File: config.mk
export PLATFORM = ihp-sg13g2
export DESIGN_NAME = uart_tx_buffer_flat
export DESIGN_NICKNAME = d
export VERILOG_FILES = /design/src/rtl/uart_pkg.sv /design/src/rtl/uart_tx_buffer_if.sv /design/src/rtl/uart_sync_fifo.sv /design/src/rtl/uart_tx_buffer.sv /design/src/flat_wrapper.sv
export SDC_FILE = /design/constraint.sdc
export NUM_CORES = 1
export LEC_CHECK = 0
export BUFFER_PORTS_ARGS = -buffer_cell sg13g2_buf_2
export CAP_MARGIN = 5
export CORE_MARGIN = 20
export CORE_UTILIZATION = 61
export CTS_CLUSTER_SIZE = 5
export DETAILED_ROUTE_END_ITERATION = 6
export PLACE_DENSITY = 0.88
export RECOVER_POWER = 50
export SKIP_CTS_REPAIR_TIMING = 1
export SLEW_MARGIN = 30
export SYNTH_ARGS = -nofsm -noshare
export SYNTH_HDL_FRONTEND = slang
export SYNTH_SLANG_ARGS = --single-unit
File: constraint.sdc
create_clock -name clk -period 2.75 [get_ports clk]
set_clock_uncertainty 0.15 [all_clocks]
set_input_delay 0.275 -clock clk [delete_from_list [all_inputs] [get_ports clk]]
set_output_delay 0.275 -clock clk [all_outputs]
set_load 0.005 [all_outputs]
File: src/rtl/uart_pkg.sv
// Shared types and defaults for the UART transmit buffer.
package uart_pkg;

  localparam int DBITS_DEFAULT = 3;
  localparam int DEPTH_DEFAULT = 4;

  typedef enum logic [1:0] {
    IDLE   = 2'd0,
    LAUNCH = 2'd1,
    BUSY   = 2'd2
  } tx_state_e;

endpackage

File: src/rtl/uart_tx_buffer_if.sv
// CPU write side and transmitter handshake of the UART transmit buffer.
interface uart_tx_buffer_if
  import uart_pkg::*;
#(
  parameter int DBITS = DBITS_DEFAULT,
  parameter int DEPTH = DEPTH_DEFAULT
);

  localparam int CW = $clog2(DEPTH) + 1;

  logic             wr_en;
  logic [DBITS-1:0] wr_data;
  logic             full;
  logic             empty;
  logic [CW-1:0]    count;
  logic             overflow;
  logic             tx_start;
  logic [DBITS-1:0] tx_data;
  logic             tx_done;

  modport slave (
    input  wr_en, wr_data, tx_done,
    output full, empty, count, overflow, tx_start, tx_data
  );

  modport master (
    output wr_en, wr_data, tx_done,
    input  full, empty, count, overflow, tx_start, tx_data
  );

endinterface

File: src/rtl/uart_sync_fifo.sv
// Circular FIFO with wrap-bit pointers; flags and count are registered.
module uart_sync_fifo
  import uart_pkg::*;
#(
  parameter int DBITS = DBITS_DEFAULT,
  parameter int DEPTH = DEPTH_DEFAULT
) (
  input  logic                     clk,
  input  logic                     rst,
  input  logic                     push,
  input  logic                     pop,
  input  logic [DBITS-1:0]         din,
  output logic [DBITS-1:0]         dout,
  output logic                     full,
  output logic                     empty,
  output logic [$clog2(DEPTH):0]   count
);

  localparam int AW = $clog2(DEPTH);
  localparam int PW = AW + 1;

  logic [DBITS-1:0] mem [DEPTH];
  logic [PW-1:0]    wr_ptr, rd_ptr, wr_nxt, rd_nxt;
  logic             push_ok, pop_ok;

  // Flags gate on their registered values, so a push while full is dropped
  // even when a pop frees a slot in the same cycle.
  assign push_ok = push & ~full;
  assign pop_ok  = pop & ~empty;
  assign wr_nxt  = push_ok ? wr_ptr + PW'(1) : wr_ptr;
  assign rd_nxt  = pop_ok  ? rd_ptr + PW'(1) : rd_ptr;

  always_ff @(posedge clk or negedge rst) begin
    if (!rst) begin
      wr_ptr <= '0;
      rd_ptr <= '0;
      count  <= '0;
      full   <= 1'b0;
      empty  <= 1'b1;
    end else begin
      wr_ptr <= wr_nxt;
      rd_ptr <= rd_nxt;
      count  <= wr_nxt - rd_nxt;
      full   <= (wr_nxt[AW] != rd_nxt[AW]) && (wr_nxt[AW-1:0] == rd_nxt[AW-1:0]);
      empty  <= (wr_nxt == rd_nxt);
    end
  end

  always_ff @(posedge clk) begin
    if (push_ok) mem[wr_ptr[AW-1:0]] <= din;
  end

  assign dout = mem[rd_ptr[AW-1:0]];

endmodule

File: src/rtl/uart_tx_buffer.sv
// Buffers CPU words and launches them one at a time into a UART transmitter.
module uart_tx_buffer
  import uart_pkg::*;
#(
  parameter int DBITS = DBITS_DEFAULT,
  parameter int DEPTH = DEPTH_DEFAULT
) (
  input logic             clk,
  input logic             rst,
  uart_tx_buffer_if.slave bus
);

  tx_state_e        state_q;
  logic [DBITS-1:0] tx_data_q;
  logic [DBITS-1:0] fifo_dout;
  logic             tx_start_q;
  logic             overflow_q;
  logic             fifo_pop;

  assign fifo_pop = (state_q == IDLE) && !bus.empty;

  uart_sync_fifo #(
    .DBITS(DBITS),
    .DEPTH(DEPTH)
  ) u_fifo (
    .clk  (clk),
    .rst  (rst),
    .push (bus.wr_en),
    .pop  (fifo_pop),
    .din  (bus.wr_data),
    .dout (fifo_dout),
    .full (bus.full),
    .empty(bus.empty),
    .count(bus.count)
  );

  // tx_start is a registered pulse raised on the pop that enters LAUNCH.
  always_ff @(posedge clk or negedge rst) begin
    if (!rst) begin
      state_q    <= IDLE;
      tx_start_q <= 1'b0;
      tx_data_q  <= '0;
      overflow_q <= 1'b0;
    end else begin
      tx_start_q <= 1'b0;
      if (bus.wr_en && bus.full) overflow_q <= 1'b1;
      case (state_q)
        IDLE: begin
          if (!bus.empty) begin
            state_q    <= LAUNCH;
            tx_start_q <= 1'b1;
            tx_data_q  <= fifo_dout;
          end
        end
        LAUNCH: state_q <= BUSY;
        BUSY: begin
          if (bus.tx_done) state_q <= IDLE;
        end
        default: state_q <= IDLE;
      endcase
    end
  end

  assign bus.tx_start = tx_start_q;
  assign bus.tx_data  = tx_data_q;
  assign bus.overflow = overflow_q;

endmodule

File: src/flat_wrapper.sv
// flat-port wrapper written by rule: the top's interface ports become plain ports
module uart_tx_buffer_flat import uart_pkg::*;
#(
  parameter int DBITS = DBITS_DEFAULT,
  parameter int DEPTH = DEPTH_DEFAULT
)
  (clk, rst, bus_wr_en, bus_wr_data, bus_tx_done, bus_full, bus_empty, bus_count, bus_overflow, bus_tx_start, bus_tx_data);
  uart_tx_buffer_if #(.DBITS(DBITS), .DEPTH(DEPTH)) bus_i ();
  input logic clk;
  input logic rst;
  input wire logic [$bits(bus_i.wr_en)-1:0] bus_wr_en;
  input wire logic [$bits(bus_i.wr_data)-1:0] bus_wr_data;
  input wire logic [$bits(bus_i.tx_done)-1:0] bus_tx_done;
  output wire logic [$bits(bus_i.full)-1:0] bus_full;
  output wire logic [$bits(bus_i.empty)-1:0] bus_empty;
  output wire logic [$bits(bus_i.count)-1:0] bus_count;
  output wire logic [$bits(bus_i.overflow)-1:0] bus_overflow;
  output wire logic [$bits(bus_i.tx_start)-1:0] bus_tx_start;
  output wire logic [$bits(bus_i.tx_data)-1:0] bus_tx_data;
  assign bus_i.wr_en = bus_wr_en;
  assign bus_i.wr_data = bus_wr_data;
  assign bus_i.tx_done = bus_tx_done;
  assign bus_full = bus_i.full;
  assign bus_empty = bus_i.empty;
  assign bus_count = bus_i.count;
  assign bus_overflow = bus_i.overflow;
  assign bus_tx_start = bus_i.tx_start;
  assign bus_tx_data = bus_i.tx_data;
  uart_tx_buffer #(.DBITS(DBITS), .DEPTH(DEPTH)) u_core (.clk(clk), .rst(rst), .bus(bus_i));
endmodule
==> results of run 1 <==
stage by stage:
step	util	worst slack (ns)	hold slack [ns]
3_5_place_dp	0.716	1.26	0.125
6_report	0.733	1.13	0.102
3_3_place_gp	0.716	1.33	0.126
2_1_floorplan	-	1.47	0.123
5_1_grt	0.733	1.01	0.0717
4_1_cts	0.740	1.28	0.0793
sequential cells by signal, indices dropped and copies added, names as in the netlist:
signal                cells
u_core.u_fifo.mem        12
u_core.bus.tx_data        3
u_core.u_fifo.count       3
u_core.u_fifo.rd_ptr      3
u_core.u_fifo.wr_ptr      3
u_core.state_q            2
u_core.bus.overflow       1
u_core.bus.tx_start       1
u_core.u_fifo.empty       1
u_core.u_fifo.full        1
final cells by class:
type | count | area (um^2)
clock inverters | 2 | 10.9
inverters | 7 | 38.1
tie cells | 12 | 87.1
clock buffers | 9 | 81.6
flip-flops and latches | 30 | 1470
multi-input cells | 77 | 1000
fillers | 166 | 1040
repair buffers | 20 | 165
cells by family after synthesis:
| group | Yosys count | synth area share |
|---|---|---|
| muxes | 19 | 0.160 |
| and+or+nand+nor | 34 | 0.119 |
| other | 1 | 0.00282 |
| AOI/OAI and AO/OA | 13 | 0.0529 |
| DFF | 30 | 0.572 |
| buffers and inverters | 10 | 0.0318 |
| xor gates and xnor gates | 11 | 0.0621 |
report_power, final:
part           switching [mW]  internal [mW]
combinational           0.253          0.322
sequential             0.0888          0.899
clock                  0.0946         0.0663
path summary, 6_finish.rpt:
kind / from / endpoint / slack, ns / cells after the start
max: u_core.state_q[0]$_DFFE_PN0P_ / u_core.u_fifo.count[2]$_DFF_PN0_ / 1.13 / 7
min: bus_wr_en / u_core.bus.overflow$_DFFE_PN0P_ / 0.10 / 2
max reg2reg: u_core.state_q[0]$_DFFE_PN0P_ / u_core.u_fifo.count[2]$_DFF_PN0_ / 1.13 / 7
min reg2reg: u_core.bus.overflow$_DFFE_PN0P_ / u_core.bus.overflow$_DFFE_PN0P_ / 0.14 / 1
max in group asynchronous: rst / u_core.u_fifo.count[2]$_DFF_PN0_ / 2.02 / 2
min in group asynchronous: rst / u_core.u_fifo.count[0]$_DFF_PN0_ / 0.11 / 1
layer usage:
metal | GRT usage | vias to the layer above | part of all wire
Metal1 | - | 494 | -
Metal2 | 0.131 | 433 | 0.50
Metal3 | 0.0764 | 37 | 0.44
Metal4 | 0.00136 | 3 | 0.053
Metal5 | 0 | - | 0.0038
synth_stat cells:
library cell	number
dfrbpq_1	30
mux2_1	13
xnor2_1	8
inv_1	6
nand2b_1	6
nor2_1	6
a21oi_1	5
nand2_1	4
nand3_1	4
mux2_2	3
mux4_1	3
nor2b_1	3
nor3_1	3
o21ai_1	3
xor2_1	3
a221oi_1	2
a22oi_1	2
buf_1	2
nand2_2	2
nor2_2	2
a21o_1	1
and2_1	1
buf_8	1
inv_4	1
nand3b_1	1
nor2b_2	1
or2_1	1
tiehi	1
critical path, cell delays in order (launching register included):
cell and delay (ns):
dfrbpq_1 0.19, nor2_1 0.12, nand2_1 0.21, inv_1 0.21, nand3_1 0.17, xnor2_1 0.15
xnor2_1 0.17, xnor2_1 0.13
placed cells by master, fill, tap and decap left out, types with 2 or more instances in the layout:
cell,count
dfrbpq_1,30
nand3_1,4
nand2b_1,6
xnor2_1,8
inv_1,9
mux2_1,13
o21ai_1,3
a21oi_1,5
buf_2,20
a22oi_1,2
nand2_1,5
mux4_1,3
buf_1,9
xor2_1,3
a221oi_1,2
nor2b_1,4
nor2_1,7
tiehi,12
mux2_2,3
nor3_1,3
==> flow_metrics.tcl, run 1 <==
set metrics [dict create \
    slew-limit-headroom 0.868 \
    ir_drop_uv 5970 \
    grt_max_degree 9 \
    holdCritPathClass "in2reg" \
    chipHeight_um 105 \
    seq_area_frac_synth 0.572 \
    n_antenna_cell 0 \
    num_rows 16 \
    track_usage 0.0502 \
    period_share 0.591 \
    metal3WireLength_mm 1.62 \
    synthesis.area_mm2 0.00257 \
    yosys_warnings 1 \
    vias_per_cell 6.16 \
    cap_violations 0 \
    status "completed" \
    taps 0 \
    fin_setup_tns_ns 0 \
    coreArea_mm2 0.00389 \
    path_max_fanout 7 \
    syn_inst 118 \
    numPortBuffers 16 \
    synthTopCellsByArea "dfrbpq_1 57%, mux2_1 9.2%, xnor2_1 4.5%" \
    dpl_cell_area_mm2 0.00279 \
    grt_first_pass_wirelength_mm 5.83 \
    wl_metal4_um 195 \
    drv_fanout 0 \
    start_kind "flop" \
    power_density_mw_per_mm2 604 \
    area_delta_synth_final_pct 11.0 \
    ys_ff_latch 30 \
    first_pass_iters 5 \
    p_total_mw 1.72 \
    cts_buffers 9 \
    overflow 0 \
    grt_setup_unrepaired "false" \
    start_util 0.660 \
    cts_tree "built" \
    drc 0 \
    end_kind "flop" \
    wire_per_inst_um 23.2 \
    yosysTopAreaCell "dfrbpq_1" \
    syn_area_per_cell_um2 21.8 \
    clkSlewWorstSetupHoldPaths_ns 0.05 \
    hpwl_mm 2.78 \
    finalNetCount 164 \
    vias 967 \
    design_area_mm2 0.00285 \
    synth_cell_type_count 28 \
    crit_type "reg2reg" \
    leakagePower_nw 81.5 \
    finalNonFillerCells 157 \
    fmax_ghz 0.616 \
    io_pins 17 \
    synth.top_cell.area_share 0.572 \
    cts.sinks 30 \
    clock_path_buffers 2 \
    place_inst 146 \
    worst_pin_slew_ns 0.331 \
    grt_pass1_vias 977 \
    drv_slew 0 \
    cp.required_ns 2.68 \
    crit_arrival_ns 1.56 \
    hold_viol 0 \
    antenna_found_initial 0 \
    gp_congestion 0.489 \
    drtIter0Drc 79 \
    drive_above_1_share 0.159 \
    clk_latency_ns 0.22 \
    period_needed_ns 1.62 \
    ctsRootBufferMaster "buf_2" \
    dieWidth_um 105 \
    die_area_mm2 0.0110 \
    cts_max_level 3 \
    setup_viol 0 \
    wl_mm 3.65 \
    ant_nets 0 \
    wl_metal2_mm 1.82 \
]
No activity file was read; power rests on OpenSTA's default activity.
==> inputs of run 2 (changes only) <==
Settings changed: CORE_UTILIZATION 61 to 57, PLACE_DENSITY 0.88 to 0.83.
Clock period 2.75 ns to 1.6 ns, I/O delays scaled along.
==> run 2 against run 1 <==
Compared with the run above: critical path depth up 1; clock-buffer cell count unchanged; cell area up 3.8%; register-to-register slack worse by 0.99 ns; largest power group unchanged; highest routed layer is now Metal4.
==> flow_metrics.tcl, run 2 (same netlist as run 1, synthesis figures left out) <==
set metrics [dict create \
    fmax_ghz 0.670 \
    fin_setup_tns_ns 0 \
    clock_path_buffers 2 \
    largest_reg_flops 12 \
    holdCritPathClass "reg2reg" \
    coreArea_mm2 0.00429 \
    cts.sinks 30 \
    first_pass_iters 4 \
    setup_viol 0 \
    io_pins 17 \
    grt_pass1_vias 1039 \
    status "completed" \
    period_share 0.933 \
    power_density_mw_per_mm2 1010 \
    period_needed_ns 1.49 \
    crit_type "in2reg" \
    hpwl_mm 3.06 \
    dieWidth_um 107 \
    antenna_found_initial 0 \
    drc 0 \
    chipHeight_um 107 \
    gp_congestion 0.473 \
    final_cell_mix "30 x dfrbpq_1, 15 x buf_2, 15 x buf_1, 13 x mux2_1, 12 x tiehi" \
    overflow 0 \
    multi_input_area_mm2 0.00101 \
    drv_slew 0 \
    cts_buffers 9 \
    vias 982 \
    start_kind "input port" \
    ant_nets 0 \
    wl_mm 4.02 \
    finalNetCount 171 \
    worst_pin_slew_ns 0.374 \
    numPortBuffers 16 \
    grt_max_degree 9 \
    n_antenna_cell 0 \
    cp.required_ns 1.55 \
    clk_latency_ns 0.24 \
    drtIter0Drc 112 \
    vias_per_cell 5.99 \
    drive_above_1_share 0.140 \
    hold_viol 0 \
    grt_setup_unrepaired "false" \
    track_usage 0.0542 \
    area_delta_synth_final_pct 15.3 \
    wire_per_inst_um 24.5 \
    num_rows 17 \
    fillers 193 \
    drv_fanout 0 \
    area.sequential_mm2 0.00147 \
    ir_drop_uv 10600 \
    cap_violations 0 \
    grt_first_pass_wirelength_mm 6.44 \
    p_total_mw 3.00 \
    cts_tree "built" \
    end_kind "flop" \
    cts_max_level 3 \
    leakagePower_nw 101 \
    clkSlewWorstSetupHoldPaths_ns 0.05 \
    final_common_cell "dfrbpq_1" \
    slew-limit-headroom 0.851 \
    crit_arrival_ns 1.44 \
    path_max_fanout 6 \
    start_util 0.599 \
    ctsRootBufferMaster "buf_2" \
    taps 0 \
    die_area_mm2 0.0115 \
    fin_util 0.691 \
]
## run 2: final timing paths
| path | cells past startpoint | slack (ns) | endpoint | start |
|---|---|---|---|---|
| min | 1 | 0.14 | u_core.bus.overflow$_DFFE_PN0P_ | u_core.bus.overflow$_DFFE_PN0P_ |
| min reg2reg | 1 | 0.14 | u_core.bus.overflow$_DFFE_PN0P_ | u_core.bus.overflow$_DFFE_PN0P_ |
| max reg2reg | 7 | 0.14 | u_core.u_fifo.count[2]$_DFF_PN0_ | u_core.state_q[0]$_DFFE_PN0P_ |
| min in group asynchronous | 2 | 0.34 | u_core.u_fifo.rd_ptr[0]$_DFF_PN0_ | rst |
| max in group asynchronous | 3 | 0.65 | u_core.bus.tx_data[0]$_DFFE_PN0P_ | rst |
| max | 8 | 0.11 | u_core.u_fifo.count[1]$_DFF_PN0_ | bus_wr_en |
## run 2: per-stage QoR
step | setup slack (ns) | hold slack (ns) | area (um^2) | cells
after floorplan | 0.392 | 0.107 | 2650 | 129
after global placement | 0.286 | 0.123 | 2790 | 147
after detailed placement | 0.234 | 0.134 | 2790 | 147
after CTS | 0.202 | -0.0562 | 2880 | 158
after global routing | 0.00956 | 0.162 | 2960 | 164
final | 0.107 | 0.141 | 2960 | 164
## run 2: per-layer routing
metal	global-route usage	vias up	wire, um
Metal5	0	-	0
Metal1	-	508	-
Metal2	0.142	417	2080
Metal4	0.00700	0	344
Metal3	0.0774	57	1600
## run 2: area by class of cell
class	count	area share
clock buffers	9	0.0276
clock inverters	2	0.00368
inverters	7	0.0147
multi-input cells	77	0.340
flip-flops and latches	30	0.496
tie cells	12	0.0294
repair buffers	27	0.0882
## run 2: critical path, cell delays in order
cell,delay [ns]
dlygate4sd3_1,0.34
buf_2,0.08
nand2b_1,0.16
a21oi_1,0.25
nand2b_1,0.13
a21oi_1,0.07
a221oi_1,0.13
xnor2_1,0.13
## run 2: power breakdown
| group | switching [mW] | internal, mW | total (mW) |
|---|---|---|---|
| Sequential | 0.155 | 1.54 | 1.70 |
| Clock | 0.165 | 0.114 | 0.278 |
| Combinational | 0.461 | 0.561 | 1.02 |
| Total | 0.781 | 2.22 | 3.00 |
==> inputs of run 3 (changes only) <==
Settings changed: CORE_ASPECT_RATIO set to 0.75, CORE_UTILIZATION 57 to 25, CTS_CLUSTER_SIZE 5 to 8, PLACE_DENSITY 0.83 to 0.43.
==> run 3 against run 2 <==
Compared with the run above: wire length barely moved; first-iteration DRC count fell by 79%; non-clock buffer count rose by 1; final cell count rose by 0.61%; sequential cell count did not move; clock power rose by 37%; setup slack improved by 0.10 ns; global-route usage fell by 2.3 points; utilization fell by 38 points; maximum frequency rose by 7.5%.
==> flow_metrics.tcl, run 3 (same netlist as run 1, synthesis figures left out) <==
set metrics [dict create \
    dp_slack_ns 0.206 \
    start_util 0.265 \
    grt_setup_unrepaired "false" \
    largest_reg_flops 12 \
    grt_first_pass_wirelength_mm 6.40 \
    io_pins 17 \
    fillers 653 \
    drv_slew 0 \
    drtIter0Drc 24 \
    crit_path_top_delay_cell "nor2b_1" \
    hpwl_mm 3.08 \
    antenna_found_initial 0 \
    drive_above_1_share 0.133 \
    clkSlewWorstSetupHoldPaths_ns 0.04 \
    worst_pin_slew_ns 0.253 \
    crit_arrival_ns 1.33 \
    cap_violations 0 \
    die_area_mm2 0.0201 \
    power_density_mw_per_mm2 1030 \
    ant_nets 0 \
    n_antenna_cell 0 \
    cp.required_ns 1.54 \
    final_common_cell "dfrbpq_1" \
    ctsRootBufferMaster "buf_4" \
    final_cell_mix "30 x dfrbpq_1, 18 x buf_1, 13 x mux2_1, 12 x tiehi, 9 x buf_4" \
    area.sequential_mm2 0.00147 \
    path_max_fanout 5 \
    p_seq_frac 0.554 \
    fmax_ghz 0.720 \
    ir_drop_uv 6410 \
    gp_congestion 0.455 \
    clock_path_buffers 2 \
    leakagePower_nw 431 \
    worstHoldPathCells 2 \
    cts_max_level 3 \
    finalNetCount 172 \
    fin_setup_tns_ns 0 \
    vias_per_cell 5.65 \
    status "completed" \
    wire_per_inst_um 24.3 \
    drc 0 \
    reg2reg_depth 6 \
    first_pass_iters 4 \
    wl_mm 4.02 \
    internal_power_mw 2.32 \
    dieWidth_um 157 \
    worst_slack_ns 0.212 \
    hold_viol 0 \
    period_share 0.868 \
    num_rows 22 \
    crit_type "reg2reg" \
    drv_fanout 0 \
    coreArea_mm2 0.00970 \
    multi_input_area_mm2 0.00101 \
    combPwrFrac 0.323 \
    cts_buffers 9 \
    clk_latency_ns 0.22 \
    sw_frac_of_total 0.247 \
    grt_pass1_vias 1009 \
    p_clk_frac 0.124 \
    p_switching_mw 0.762 \
    start_kind "flop" \
    hold_ws_ns 0.0192 \
    area_delta_synth_final_pct 17.0 \
    grt_max_degree 9 \
    track_usage 0.0307 \
    end_kind "flop" \
    overflow 0 \
    crit_family "simple AND/OR/NAND/NOR gates" \
    taps 0 \
    holdCritPathClass "in2reg" \
    p_total_mw 3.08 \
    vias 932 \
    cpMostUsedCell "xnor2_1" \
    slowest_delay_ns 0.21 \
    crit_buf_inv 0 \
    cp_num_cells 6 \
    period_needed_ns 1.39 \
    cts.sinks 30 \
    path_cells "nor2b_1 -> nand2_2 -> nor2_2 -> xor2_1 -> xnor2_1 -> xnor2_1" \
    cts_tree "built" \
    setup_viol 0 \
    chipHeight_um 128 \
    slew-limit-headroom 0.899 \
    numPortBuffers 16 \
]
-- run 3: cell count changes in the layout (fill, tap and decap cells not counted), sizes merged --
cell         change
buf              +2
dlygate4sd3      -1
-- run 3: cell type report --
cell class	count	share of cell area
Sequential cell	30	0.489
Tie cell	12	0.0290
Inverter	7	0.0145
Clock buffer	9	0.0435
Clock inverter	2	0.00362
Multi-Input combinational cell	77	0.335
Timing Repair Buffer	28	0.0857
-- run 3: final timing paths --
path,start,end,slack (ns)
worst min register to register,u_core.bus.overflow$_DFFE_PN0P_,u_core.bus.overflow$_DFFE_PN0P_,0.13
min in group asynchronous,rst,u_core.state_q[1]$_DFFE_PN0P_,0.36
worst max register to register,u_core.u_fifo.full$_DFF_PN0_,u_core.u_fifo.count[2]$_DFF_PN0_,0.21
worst min-delay path,bus_wr_data[1],u_core.u_fifo.mem[0][1]$_DFFE_PP_,0.02
max in group asynchronous,rst,u_core.u_fifo.count[0]$_DFF_PN0_,0.61
worst max-delay path,u_core.u_fifo.full$_DFF_PN0_,u_core.u_fifo.count[2]$_DFF_PN0_,0.21
-- run 3: power groups by stage --
stage	logic [mW]	registers (mW)	clock network, mW
global route	1.11	1.74	0.430
global placement	1.02	1.72	0
CTS	1.03	1.71	0.398
detailed placement	1.03	1.72	0
finish	0.995	1.71	0.381
floorplan	0.836	1.65	0
-- run 3: per-stage QoR --
stage	cells	area [um^2]	utilization
2_1_floorplan	129	2650	-
3_3_place_gp	149	2810	0.290
3_5_place_dp	149	2810	0.290
4_1_cts	160	2950	0.304
5_1_grt	165	3010	0.310
6_report	165	3010	0.310
-- run 3: worst reg2reg max path: stages, from the launching register on --
cell and delay, ns:
dfrbpq_1 0.20, nor2b_1 0.21, nand2_2 0.13, nor2_2 0.14
xor2_1 0.16, xnor2_1 0.16, xnor2_1 0.12
-- run 3: per-layer routing --
metal / GRT usage / wire [um] / up-vias
Metal5: 0 / 0 / -
Metal4: 0 / 57 / 0
Metal3: 0.0492 / 1820 / 7
Metal2: 0.0770 / 2140 / 411
Metal1: - / - / 514
